**config.mk**
```make
export PLATFORM = asap7
export DESIGN_NAME = uart_tx_core
export DESIGN_NICKNAME = d
export VERILOG_FILES = /design/src/rtl/uart_tx_core.sv
export SDC_FILE = /design/constraint.sdc
export NUM_CORES = 1
export LEC_CHECK = 0
export BUFFER_PORTS_ARGS = -buffer_cell BUFx2_ASAP7_75t_R
export CAP_MARGIN = 20
export CORE_ASPECT_RATIO = 1.25
export CORE_MARGIN = 0.5
export CORE_UTILIZATION = 40
export CORNER = TC
export CTS_BUF_LIST = BUFx16f_ASAP7_75t_R
export DETAILED_ROUTE_END_ITERATION = 16
export PLACE_DENSITY = 0.62
export SKIP_CTS_REPAIR_TIMING = 1
export SYNTH_ARGS = -nofsm -noshare
export SYNTH_HDL_FRONTEND = slang
export SYNTH_SLANG_ARGS = --single-unit
```
**constraint.sdc**
```tcl
# times in ps, capacitances in fF
create_clock -name clk -period 360 [get_ports clk]
set_input_delay 108 -clock clk [delete_from_list [all_inputs] [get_ports clk]]
set_output_delay 108 -clock clk [all_outputs]
set_load 10 [all_outputs]
```
**src/rtl/uart_tx_core.sv**
```systemverilog
// rtl/uart_tx_core.sv - UART transmitter: valid/ready byte in, framed serial line out
module uart_tx_core #(
  parameter int CLK_FREQ = 100000000,
  parameter int DIV_W    = 17
) (
  input  logic       clk,
  input  logic       rst,
  input  logic [1:0] bd_sel,
  input  logic [1:0] prty_sel,
  input  logic       stop_sel,
  input  logic       data_bit_sel,
  input  logic [7:0] data_in_Tx,
  input  logic       tx_valid,
  output logic       tx_ready,
  output logic       data_out_Tx,
  output logic       tx_busy,
  output logic       tx_done
);

  typedef enum logic [2:0] {
    S_IDLE,
    S_START,
    S_DATA,
    S_PARITY,
    S_STOP
  } state_t;

  localparam logic [DIV_W-1:0] CYC_1200 = DIV_W'(CLK_FREQ / 1200);
  localparam logic [DIV_W-1:0] CYC_2400 = DIV_W'(CLK_FREQ / 2400);
  localparam logic [DIV_W-1:0] CYC_4800 = DIV_W'(CLK_FREQ / 4800);
  localparam logic [DIV_W-1:0] CYC_9600 = DIV_W'(CLK_FREQ / 9600);

  state_t           state_q;
  logic [DIV_W-1:0] div_q;
  logic [DIV_W-1:0] bit_cyc_q;
  logic [7:0]       shift_q;
  logic [2:0]       bit_cnt_q;
  logic             eight_q;
  logic             par_en_q;
  logic             par_bit_q;
  logic             two_stop_q;
  logic             stop_cnt_q;
  logic             line_q;
  logic             ready_q;
  logic             busy_q;
  logic             done_q;

  logic [DIV_W-1:0] bit_cyc_d;
  logic [7:0]       data_d;
  logic             par_bit_d;
  logic             par_en_d;
  logic             tick;

  // Per-frame settings derived from the live selectors; only sampled at acceptance
  always_comb begin
    bit_cyc_d = CYC_9600;
    case (bd_sel)
      2'b00:   bit_cyc_d = CYC_1200;
      2'b01:   bit_cyc_d = CYC_2400;
      2'b10:   bit_cyc_d = CYC_4800;
      default: bit_cyc_d = CYC_9600;
    endcase
    data_d    = data_bit_sel ? data_in_Tx : {1'b0, data_in_Tx[6:0]};
    par_en_d  = (prty_sel == 2'b01) || (prty_sel == 2'b10);
    par_bit_d = (^data_d) ^ (prty_sel == 2'b01);
  end

  assign tick = (div_q == bit_cyc_q - DIV_W'(1));

  // Frame sequencer; line and handshake outputs are registered here
  always_ff @(posedge clk) begin
    if (rst) begin
      state_q    <= S_IDLE;
      div_q      <= '0;
      bit_cyc_q  <= '0;
      shift_q    <= '0;
      bit_cnt_q  <= '0;
      eight_q    <= 1'b0;
      par_en_q   <= 1'b0;
      par_bit_q  <= 1'b0;
      two_stop_q <= 1'b0;
      stop_cnt_q <= 1'b0;
      line_q     <= 1'b1;
      ready_q    <= 1'b1;
      busy_q     <= 1'b0;
      done_q     <= 1'b0;
    end else begin
      done_q <= 1'b0;
      if (state_q != S_IDLE) begin
        div_q <= tick ? '0 : div_q + DIV_W'(1);
      end
      case (state_q)
        S_IDLE: begin
          if (tx_valid) begin
            state_q    <= S_START;
            div_q      <= '0;
            bit_cyc_q  <= bit_cyc_d;
            shift_q    <= data_d;
            eight_q    <= data_bit_sel;
            par_en_q   <= par_en_d;
            par_bit_q  <= par_bit_d;
            two_stop_q <= stop_sel;
            line_q     <= 1'b0;
            ready_q    <= 1'b0;
            busy_q     <= 1'b1;
          end
        end
        S_START: begin
          if (tick) begin
            state_q   <= S_DATA;
            bit_cnt_q <= '0;
            line_q    <= shift_q[0];
          end
        end
        S_DATA: begin
          if (tick) begin
            shift_q <= shift_q >> 1;
            if (bit_cnt_q == (eight_q ? 3'd7 : 3'd6)) begin
              if (par_en_q) begin
                state_q <= S_PARITY;
                line_q  <= par_bit_q;
              end else begin
                state_q    <= S_STOP;
                stop_cnt_q <= 1'b0;
                line_q     <= 1'b1;
              end
            end else begin
              bit_cnt_q <= bit_cnt_q + 3'd1;
              line_q    <= shift_q[1];
            end
          end
        end
        S_PARITY: begin
          if (tick) begin
            state_q    <= S_STOP;
            stop_cnt_q <= 1'b0;
            line_q     <= 1'b1;
          end
        end
        S_STOP: begin
          if (tick) begin
            if (two_stop_q && !stop_cnt_q) begin
              stop_cnt_q <= 1'b1;
            end else begin
              state_q <= S_IDLE;
              done_q  <= 1'b1;
              ready_q <= 1'b1;
              busy_q  <= 1'b0;
            end
          end
        end
        default: begin
          state_q <= S_IDLE;
          line_q  <= 1'b1;
          ready_q <= 1'b1;
          busy_q  <= 1'b0;
        end
      endcase
    end
  end

  assign tx_ready    = ready_q;
  assign tx_busy     = busy_q;
  assign tx_done     = done_q;
  assign data_out_Tx = line_q;

endmodule

```
# == Yosys cells after proc, flatten, opt, wreduce, memory -nomap -nowiden ==
# Cells that the tools add are included.
# word_totals
regBits,57
wordCells,105
# classes
n_addsub,3
eq_ne,20
mux,45
n_bitwise,4
n_reduce_logical,19
# op_table
operator,count
17-bit 2-to-1 mux,4
17-bit one-hot mux with 3 select lines,1
3-bit 2-to-1 mux,11
8-bit 2-to-1 mux,3
2-bit inequality test (second input constant),10
1-bit 2-to-1 mux,19
17-bit by 1-bit adder with 17-bit output (second input constant),1
17-bit equality test,1
17-bit by 1-bit subtractor with 17-bit output (second input constant),1
8-bit one-hot mux with 2 select lines,1
3-bit one-hot mux with 5 select lines,1
7-bit AND reduction,2
1-bit one-hot mux with 3 select lines,3
4-bit AND reduction,2
8-bit parity,1
3-bit by 2-bit equality test with 1-bit output (second input constant),2
3-bit one-hot mux with 2 select lines,1
3-bit nonzero test,2
3-bit OR reduction,2
1-bit one-hot mux with 5 select lines,1
5-bit AND reduction,1
2-bit by 1-bit equality test with 1-bit output (second input constant),2
2-bit equality test (second input constant),2
2-bit nonzero test,2
13 further kinds,15

# == Depth between registers and ports, before layout ==
# Gate-level depths: netlist of the first run.
# depth
depth_word,6
ltp_mapped,9

# == Worst setup path before layout of the first run ==
# Ideal clock, no wire load.
# synth_path
path_type,flip-flop to flip-flop
start,register state_q[0]
end,register div_q[16]
setup_ps,14.3
arrival_time_ps,364.3
slack_ps,-18.6
path_stages_with_launch,9
n_path_buf,1
synth_period_minus_slack_ps,378.6
cell_sequence,DFFHQNx1 > AND3x1 > OR5x1 > BUFx3 > OR5x1 > OR4x1 > OR3x1 > XOR2x2 > AND2x4
# synth_between
elab_chain_cells,4
# synth_rtl
item,line_no,rtl
"start, declared",33,state_t state_q;
"start signal, assigned",73,state_q <= S_IDLE;
"start signal, assigned",95,state_q <= S_START;
"start signal, assigned",110,state_q <= S_DATA;
3-bit nonzero test,89,if (state_q != S_IDLE) begin
17-bit 2-to-1 mux,89,
17-bit 2-to-1 mux,94,if (tx_valid) begin
17-bit 2-to-1 mux (*),92,case (state_q)
"end signal, assigned",90,div_q <= tick ? '0 : div_q + DIV_W'(1);
"end, declared",34,logic [DIV_W-1:0] div_q;
# Mark *: on every way between the ends. The rest lies on a longest branch, timed or not.
# A chain may end at the register's enable or synchronous reset.

# == Worst setup path after layout of the first run ==
# layout_path
start,register bit_cyc_q[15]
end,register shift_q[3]
# layout_between
elab_chain_cells,4
# layout_rtl
item,line_no,rtl
"start, declared",35,logic [DIV_W-1:0] bit_cyc_q;
"start signal, assigned",97,bit_cyc_q <= bit_cyc_d;
17-bit by 1-bit subtractor with 17-bit output,68,assign tick = (div_q == bit_cyc_q - DIV_W'(1));
17-bit equality test,68,
2-bit inequality test (no source line),-,
3-bit AND reduction (no source line),-,
"end signal, assigned",98,shift_q <= data_d;
"end signal, assigned",117,shift_q <= shift_q >> 1;
"end, declared",36,logic [7:0] shift_q;
# Every way passes these cells.

==> flow_summary.yaml, run 1 <==
synthesis:
  yosys.area.top_type: "DFFHQNx1"
  synth_flop_cell: "DFFHQNx1"
  netlist.area_leader.share: 0.2969
  synth_common_cells: "DFFHQNx1, INVx1, NAND2x1"
  netlist-cell-type-count: 39
  synthCells: 367
  yosys_warnings: 1
  synth_nets: 384
  synth_area_um2: 48.13
  synth.avg_cell_area_um2: 0.1311
  yosysMostFrequentCell: "DFFHQNx1"
  ys_seq_elements: 49
  synth_area_leaders: "DFFHQNx1, XNOR2x2, OA211x2"
  ys_seq_area_frac: 0.2969
  synthArstFlopShare: 0
sta:
  min_period_over_period: 1.036
  maxSlewViolCount: 0
  rsz0062_at_grt: "yes"
  finalHoldViolCount: 0
  fin_skew_ps: 4.112
  tns_ps: -191.9
  holdWs_ps: 68.34
  worst_pin_slew_ps: 92.28
  setup_viol_count_final: 18
  fin_ws_ps: -13.01
  relSlewSlack: 0.7116
  clock.fmax_mhz: 2681
  fin_crit_ps: 373.0
pwr:
  power_density_nw_per_um2: 15480
  p_leak_nw: 52.59
  p_int_mw: 0.5463
  netSwitchingPower_mw: 0.3308
  power_frac_seq: 0.271
  ir_drop_mv: 4.320
  comb_power_share: 0.535
  clkPwrFrac: 0.194
  p_sw_frac: 0.3771
global_route:
  m2_usage: 0.1746
  grt_first_pass_wirelength_um: 1489
  grt_max_degree: 22
  use_m3: 0.1849
  grt_busiest_layer: "M3"
  grt_usage: 0.08264
  overflow: 0
  grt_pass1_vias: 3237
  m4_usage: 0.01574
critical_path:
  cp_data_required_time_ps: 396
  path_cells: "AND5x2 > XNOR2x2 > OA211x2 > AOI21x1 > BUFx3 > AND5x2 > NOR2x2 > OA211x2"
  crit_type: "reg2reg"
  cpMaxStageDelayCell: "DFFHQNx1"
  path_buf_inv: 1
  cp_data_arrival_time_ps: 409
  endpoint_kind: "flip-flop"
  rr_startpoint: "bit_cyc_q[15]"
  cpPeakStageDelay_ps: 71
  rr_worst_depth: 8
  critPathMaxFanout: 8
  start_kind: "flip-flop"
  cp_top_family: "simple AND/OR/NAND/NOR gates"
  r2r_setup_slack_ps: -13
  timing.rr.end: "shift_q[3]"
clock_tree:
  root_buffer: "BUFx16f"
  clk_pin_slew_worst_paths_ps: 14
  cts-buffers-inserted: 5
  clkLatencyLatePin_ps: 43
  cts_tree: "built"
  cts_num_sinks: 49
  cts_buffer_depth: 2
  htreeDepth: 2
run_status:
  status: "finished with violations"
  violations: "negative setup slack"
layout:
  finalNonFillerCells: 510
  nets: 436
  multiInputGateArea_um2: 30.55
  fin_area_um2: 56.67
  n_antenna_cell: 0
  drive_gt1_frac: 0.4476
  nFillCells: 614
  area_growth_pct: 17.75
  regArea_um2: 14.30
floorplanning:
  rows: 45
  design.die.area_um2: 143.4
  die-width_um: 10.81
  boundaryPins: 21
  core_um2: 118.1
  start_util: 0.4075
  die_height_um: 13.26
drt:
  via_per_inst: 6.859
  drcViolationCount: 0
  dr.pass1.iters: 4
  drt_iter0_markers: 57
  via_count: 3498
  routed_wl_um: 948
  wire_per_inst_um: 1.859
  ant_nets: 0
worst_hold_path:
  worstHoldStart: "data_out_Tx"
  holdPathStages: 2
  hold_path.class: "reg2reg"
  worstHoldEndpoint: "data_out_Tx"
placement:
  placed_area_um2: 54.47
  place_congestion: 0.5959
  port_buffers: 20
  dp_hpwl_um: 687.3
  dp.cells: 500
run:
  drv_cap: 0
-- area by class of cell --
cell class	count	area share
repair buffers	68	0.1029
inverters	34	0.02624
well taps	90	0.04631
clock inverters	3	0.004888
flip-flops and latches	49	0.2524
clock buffers	5	0.02830
multi-input cells	261	0.5390
-- kinds of logic after synthesis --
family	share of synthesized area
AO/OA/AOI/OAI	0.2460
XOR/XNOR	0.1136
buffers and inverters	0.07361
flip-flops	0.2969
AND/OR/NAND/NOR	0.2699
-- worst max path at each step --
stage | depth (start not counted) | startpoint | endpoint
global route | 9 | bit_cyc_q[15] | shift_q[7]
floorplan | 8 | state_q[1] | div_q[16]
finish | 8 | bit_cyc_q[15] | shift_q[3]
detailed placement | 8 | bit_cyc_q[5] | state_q[0]
global placement | 8 | bit_cyc_q[15] | state_q[0]
CTS | 8 | bit_cyc_q[15] | shift_q[7]
-- per-stage QoR --
stage | worst slack, ps | util | total power [mW]
2_1_floorplan | -5.974 | - | 0.6244
3_3_place_gp | -12.88 | 0.4612 | 0.6999
3_5_place_dp | -15.00 | 0.4612 | 0.7029
4_1_cts | -17.24 | 0.4772 | 0.8713
5_1_grt | -20.15 | 0.4799 | 0.9036
6_report | -13.01 | 0.4799 | 0.8772
-- registers in the layout, indices dropped and copies added, names as in the netlist --
signal,cells
bit_cnt_q,3
bit_cyc_q,9
data_out_Tx,1
div_q,17
eight_q,1
par_bit_q,1
par_en_q,1
shift_q,8
state_q,3
stop_cnt_q,1
two_stop_q,1
tx_busy,1
tx_done,1
tx_ready,1
-- worst reg2reg max path, stage by stage, from the launching register on --
cell and delay, ps:
DFFHQNx1 71, AND5x2 58, XNOR2x2 39, OA211x2 34, AOI21x1 20, BUFx3 23, AND5x2 55, NOR2x2 29
OA211x2 39
-- metal layers --
layer,wire [um],share of wire,up-vias
M1,-,-,1404
M2,368,0.39,1943
M3,523,0.55,128
M4,39,0.041,23
M5,15,0.016,0
M6,0,0,0
M7,0,0,-
-- layout by cell type, fill, tap and decap left out, types with 10 or more instances in the layout --
master and count:
OAI21x1 14, XNOR2x2 18, OA21x2 19, BUFx2 20, DFFHQNx1 48, OA211x2 24
BUFx3 45, OR3x1 19, AO21x1 13, AND3x1 17, INVx1 34, AOI21x1 10
NAND2x1 28, XOR2x2 15
-- power groups by stage --
stage	combinational, mW	sequential (mW)	clock, mW
floorplan	0.387	0.237	0
finish	0.469	0.238	0.170
CTS	0.463	0.237	0.171
global route	0.488	0.240	0.176
global placement	0.458	0.241	0
detailed placement	0.461	0.242	0
No activity file was read; power rests on OpenSTA's default activity.
==> inputs of run 2 (changes only) <==
==> config.mk (replaced) <==
export PLATFORM = asap7
export DESIGN_NAME = uart_tx_core
export DESIGN_NICKNAME = d
export VERILOG_FILES = /design/src/rtl/uart_tx_core.sv
export SDC_FILE = /design/constraint.sdc
export NUM_CORES = 1
export LEC_CHECK = 0
export BUFFER_PORTS_ARGS = -buffer_cell BUFx4_ASAP7_75t_R
export CAP_MARGIN = 20
export CORE_ASPECT_RATIO = 1.25
export CORE_MARGIN = 0.5
export CORE_UTILIZATION = 55
export CORNER = TC
export CTS_BUF_LIST = BUFx16f_ASAP7_75t_R
export DETAILED_ROUTE_END_ITERATION = 16
export PLACE_DENSITY = 0.8
export SKIP_CTS_REPAIR_TIMING = 1
export SYNTH_ARGS = -nofsm -noshare
export SYNTH_HDL_FRONTEND = slang
export SYNTH_SLANG_ARGS = --single-unit
==> flow_summary.yaml, run 2 (same netlist as run 1, synthesis figures left out) <==
clock_tree:
  root_buffer: "BUFx16f"
  htreeDepth: 2
  cts_buffer_depth: 2
  clk_pin_slew_worst_paths_ps: 13
  cts_tree: "built"
  cts-buffers-inserted: 5
  cts_num_sinks: 49
  clkLatencyLatePin_ps: 42
floorplanning:
  design.die.area_um2: 107.3
  die-width_um: 9.366
  boundaryPins: 21
  start_util: 0.5641
  core_um2: 85.32
  die_height_um: 11.46
  rows: 38
sta:
  maxSlewViolCount: 0
  holdWs_ps: 68.85
  fin_skew_ps: 2.639
  worst_pin_slew_ps: 86.38
  clock.fmax_mhz: 2690
  finalHoldViolCount: 0
  setup_viol_count_final: 18
  relSlewSlack: 0.7300
  min_period_over_period: 1.033
  fin_ws_ps: -11.78
  rsz0062_at_grt: "yes"
  fin_crit_ps: 371.8
drt:
  drt_iter0_markers: 63
  via_count: 3490
  m4_length_um: 56
  wire_per_inst_um: 1.859
  via_per_inst: 7.022
  ant_nets: 0
  drcViolationCount: 0
  m2_length_um: 335
  dr.pass1.iters: 4
  dr_wl_m3_um: 511
  routed_wl_um: 924
global_route:
  grt_max_degree: 22
  overflow: 0
  grt_pass1_vias: 3408
  grt_usage: 0.1079
  grt_first_pass_wirelength_um: 1512
run_status:
  status: "finished with violations"
  violations: "negative setup slack"
layout:
  drive_gt1_frac: 0.4537
  reg_top3: "div_q: 17 flops, bit_cyc_q: 9 flops, shift_q: 8 flops"
  layout_common_cells: "DFFHQNx1, BUFx3, INVx1, NAND2x1, OA211x2"
  fin_area_um2: 57.02
  nets: 437
  largest_reg_flops: 17
  top_register: "div_q"
  n_antenna_cell: 0
  finalNonFillerCells: 497
  area_growth_pct: 18.48
worst_hold_path:
  hold_path.class: "reg2reg"
critical_path:
  cpMaxStageDelayCell: "DFFHQNx1"
  crit_type: "reg2reg"
  cpPeakStageDelay_ps: 69
  start_kind: "flip-flop"
  cp_data_required_time_ps: 398
  cp_top_family: "simple AND/OR/NAND/NOR gates"
  path_cells: "AND5x2 > AND3x1 > OR2x2 > AND5x2 > BUFx3 > AND5x2 > NOR2x2 > OA211x2"
  cp_data_arrival_time_ps: 410
  critPathMaxFanout: 8
  crit_path_frequent_cell: "AND5x2"
  endpoint_kind: "flip-flop"
  path_buf_inv: 1
pwr:
  ir_drop_mv: 4.778
  power_density_nw_per_um2: 15580
  report.power.total_mw: 0.8884
  p_leak_nw: 53.42
placement:
  dp_hpwl_um: 658.5
  port_buffers: 20
  dp_slack_ps: -18.45
  place_congestion: 0.5846
  placed_area_um2: 54.35
  dp.cells: 484
run:
  drv_cap: 0
==> run 2: where the power goes <==
part,switching (mW),internal (mW)
clock network,0.0690,0.101
registers,0.0235,0.214
logic,0.240,0.240
total,0.333,0.555
==> run 2: final cells by class <==
class / instances / area, um^2
repair buffers: 69 / 6.357
flip-flops and latches: 49 / 14.30
fillers: 442 / 28.30
well taps: 76 / 2.216
multi-input cells: 261 / 30.78
clock buffers: 5 / 1.604
clock inverters: 3 / 0.2770
inverters: 34 / 1.487
==> run 2: worst min-delay path: stages (launching register included) <==
cell	delay, ps
DFFHQNx1	51
AND2x2	22
AOI21x1	8
==> run 2: per-stage QoR <==
step	util	setup TNS [ps]
3_3_place_gp	0.6370	-253.4
5_1_grt	0.6683	-220.3
6_report	0.6683	-138.3
2_1_floorplan	-	-5.974
3_5_place_dp	0.6370	-365.4
4_1_cts	0.6591	-420.5
==> run 2: path summary, 6_finish.rpt <==
| check | cells after the start | to | from | slack (ps) |
|---|---|---|---|---|
| setup / recovery | 8 | shift_q[6] | bit_cyc_q[15] | -12 |
| hold / removal | 2 | data_out_Tx | data_out_Tx | 69 |
| setup reg to reg | 8 | shift_q[6] | bit_cyc_q[15] | -12 |
| hold reg to reg | 2 | data_out_Tx | data_out_Tx | 69 |
==> run 2: routing by layer <==
layer	track usage	vias up	part of all wire
M1	-	1406	-
M2	0.2243	1911	0.36
M3	0.2453	147	0.55
M4	0.02222	26	0.061
M5	0.02590	0	0.023
M6	0	0	0
M7	0	-	0
==> inputs of run 3 (changes only) <==
--- a/config.mk
+++ b/config.mk
@@ -7,9 +7,11 @@
 export LEC_CHECK = 0
 export BUFFER_PORTS_ARGS = -buffer_cell BUFx4_ASAP7_75t_R
 export CAP_MARGIN = 20
+export CELL_PAD_IN_SITES_DETAIL_PLACEMENT = 1
+export CELL_PAD_IN_SITES_GLOBAL_PLACEMENT = 2
 export CORE_ASPECT_RATIO = 1.25
 export CORE_MARGIN = 0.5
-export CORE_UTILIZATION = 55
+export CORE_UTILIZATION = 37
 export CORNER = TC
 export CTS_BUF_LIST = BUFx16f_ASAP7_75t_R
 export DETAILED_ROUTE_END_ITERATION = 16
==> flow_summary.yaml, run 3 (same netlist as run 1, synthesis figures left out) <==
critical_path:
  critPathMaxFanout: 8
  cp_data_required_time_ps: 397
  crit_start: "bit_cyc_q[14]"
  rr_startpoint: "bit_cyc_q[14]"
  start_kind: "flip-flop"
  crit_type: "reg2reg"
  endpoint_kind: "flip-flop"
  cp_data_arrival_time_ps: 408
sta:
  fin_ws_ps: -10.59
  clock.fmax_mhz: 2698
  fin_crit_ps: 370.6
  fin_skew_ps: 3.063
  min_period_over_period: 1.029
  setup_viol_count_final: 18
  maxSlewViolCount: 0
  tns_ps: -108.8
  rsz0062_at_grt: "yes"
  finalHoldViolCount: 0
  worst_pin_slew_ps: 88.91
  relSlewSlack: 0.7222
run_status:
  status: "finished with violations"
  violations: "negative setup slack"
global_route:
  overflow: 0
  grt_first_pass_wirelength_um: 1638
  grt_usage: 0.08329
  grt_max_degree: 21
  grt_pass1_vias: 3482
floorplanning:
  die-width_um: 11.20
  design.die.area_um2: 154.0
  die_height_um: 13.75
  rows: 47
  start_util: 0.3736
  boundaryPins: 21
  core_um2: 128.8
layout:
  fin_area_um2: 57.96
  nFillCells: 800
  n_antenna_cell: 0
  top_register: "div_q"
  layout_common_cells: "DFFHQNx1, BUFx3, INVx1, NAND2x1, OA211x2"
  nets: 437
  reg_top3: "div_q: 17 flops, bit_cyc_q: 9 flops, shift_q: 8 flops"
  largest_reg_flops: 17
  drive_gt1_frac: 0.4608
  final_core_utilization: 0.4499
  area_growth_pct: 20.42
drt:
  routed_wl_um: 1026
  drt_iter0_markers: 88
  via_per_inst: 6.833
  ant_nets: 0
  drcViolationCount: 0
  dr.pass1.iters: 3
  wire_per_inst_um: 1.992
  via_count: 3519
worst_hold_path:
  worstHoldStart: "data_out_Tx"
  hold_path.class: "reg2reg"
placement:
  port_buffers: 20
  dp_hpwl_um: 776.3
  dp_slack_ps: -14.88
  place_congestion: 0.5764
  placed_area_um2: 55.05
clock_tree:
  htreeDepth: 2
  clkLatencyLatePin_ps: 42
  cts-buffers-inserted: 5
  cts_buffer_depth: 2
  cts_tree: "built"
  clk_pin_slew_worst_paths_ps: 14
  root_buffer: "BUFx16f"
  cts_num_sinks: 49
pwr:
  ir_drop_mv: 4.464
  p_leak_nw: 54.22
  power_density_nw_per_um2: 15610
run:
  drv_cap: 0
run 3: final timing paths:
kind                 end  slack, ps  cells past startpoint
max           shift_q[2]        -11                      8
min          data_out_Tx         69                      2
max reg2reg   shift_q[2]        -11                      8
min reg2reg  data_out_Tx         69                      2
run 3: metal layers:
layer | routed length [um] | vias to the layer above | GRT usage
M6 | 0 | 0 | 0
M2 | 385 | 1964 | 0.1747
M4 | 54 | 21 | 0.01489
M3 | 563 | 127 | 0.1873
M7 | 0 | - | 0
M5 | 23 | 0 | 0.02133
M1 | - | 1407 | -
run 3: where the power goes:
group	internal [mW]	leakage [nW]	switching (mW)
Sequential	0.215	11.1	0.0244
Combinational	0.241	40.0	0.242
Clock	0.117	3.20	0.0651
run 3: area by class of cell:
type	count	area (um^2)	share of cell area
Timing Repair Buffer	69	6.503	0.1122
Inverter	34	1.487	0.02566
Clock buffer	6	1.925	0.03321
Clock inverter	2	0.1312	0.002264
Tap cell	94	2.741	0.04730
Sequential cell	49	14.33	0.2473
Multi-Input combinational cell	261	30.84	0.5321
run 3: worst max-delay path, cell delays in order (launching register included):
cell and delay, ps:
DFFHQNx2 72, AND5x2 55, AND3x1 34, OR2x2 23, AND5x2 42, BUFx3 21
AND5x2 53, NOR2x2 25, OA211x2 38
run 3: metrics by stage:
stage	total power, mW	cells	hold slack (ps)
3_3_place_gp	0.7105	504	67.92
6_report	0.9047	515	68.52
5_1_grt	0.9352	515	72.10
3_5_place_dp	0.7141	504	68.76
4_1_cts	0.8953	512	69.01
2_1_floorplan	0.6244	367	66.26
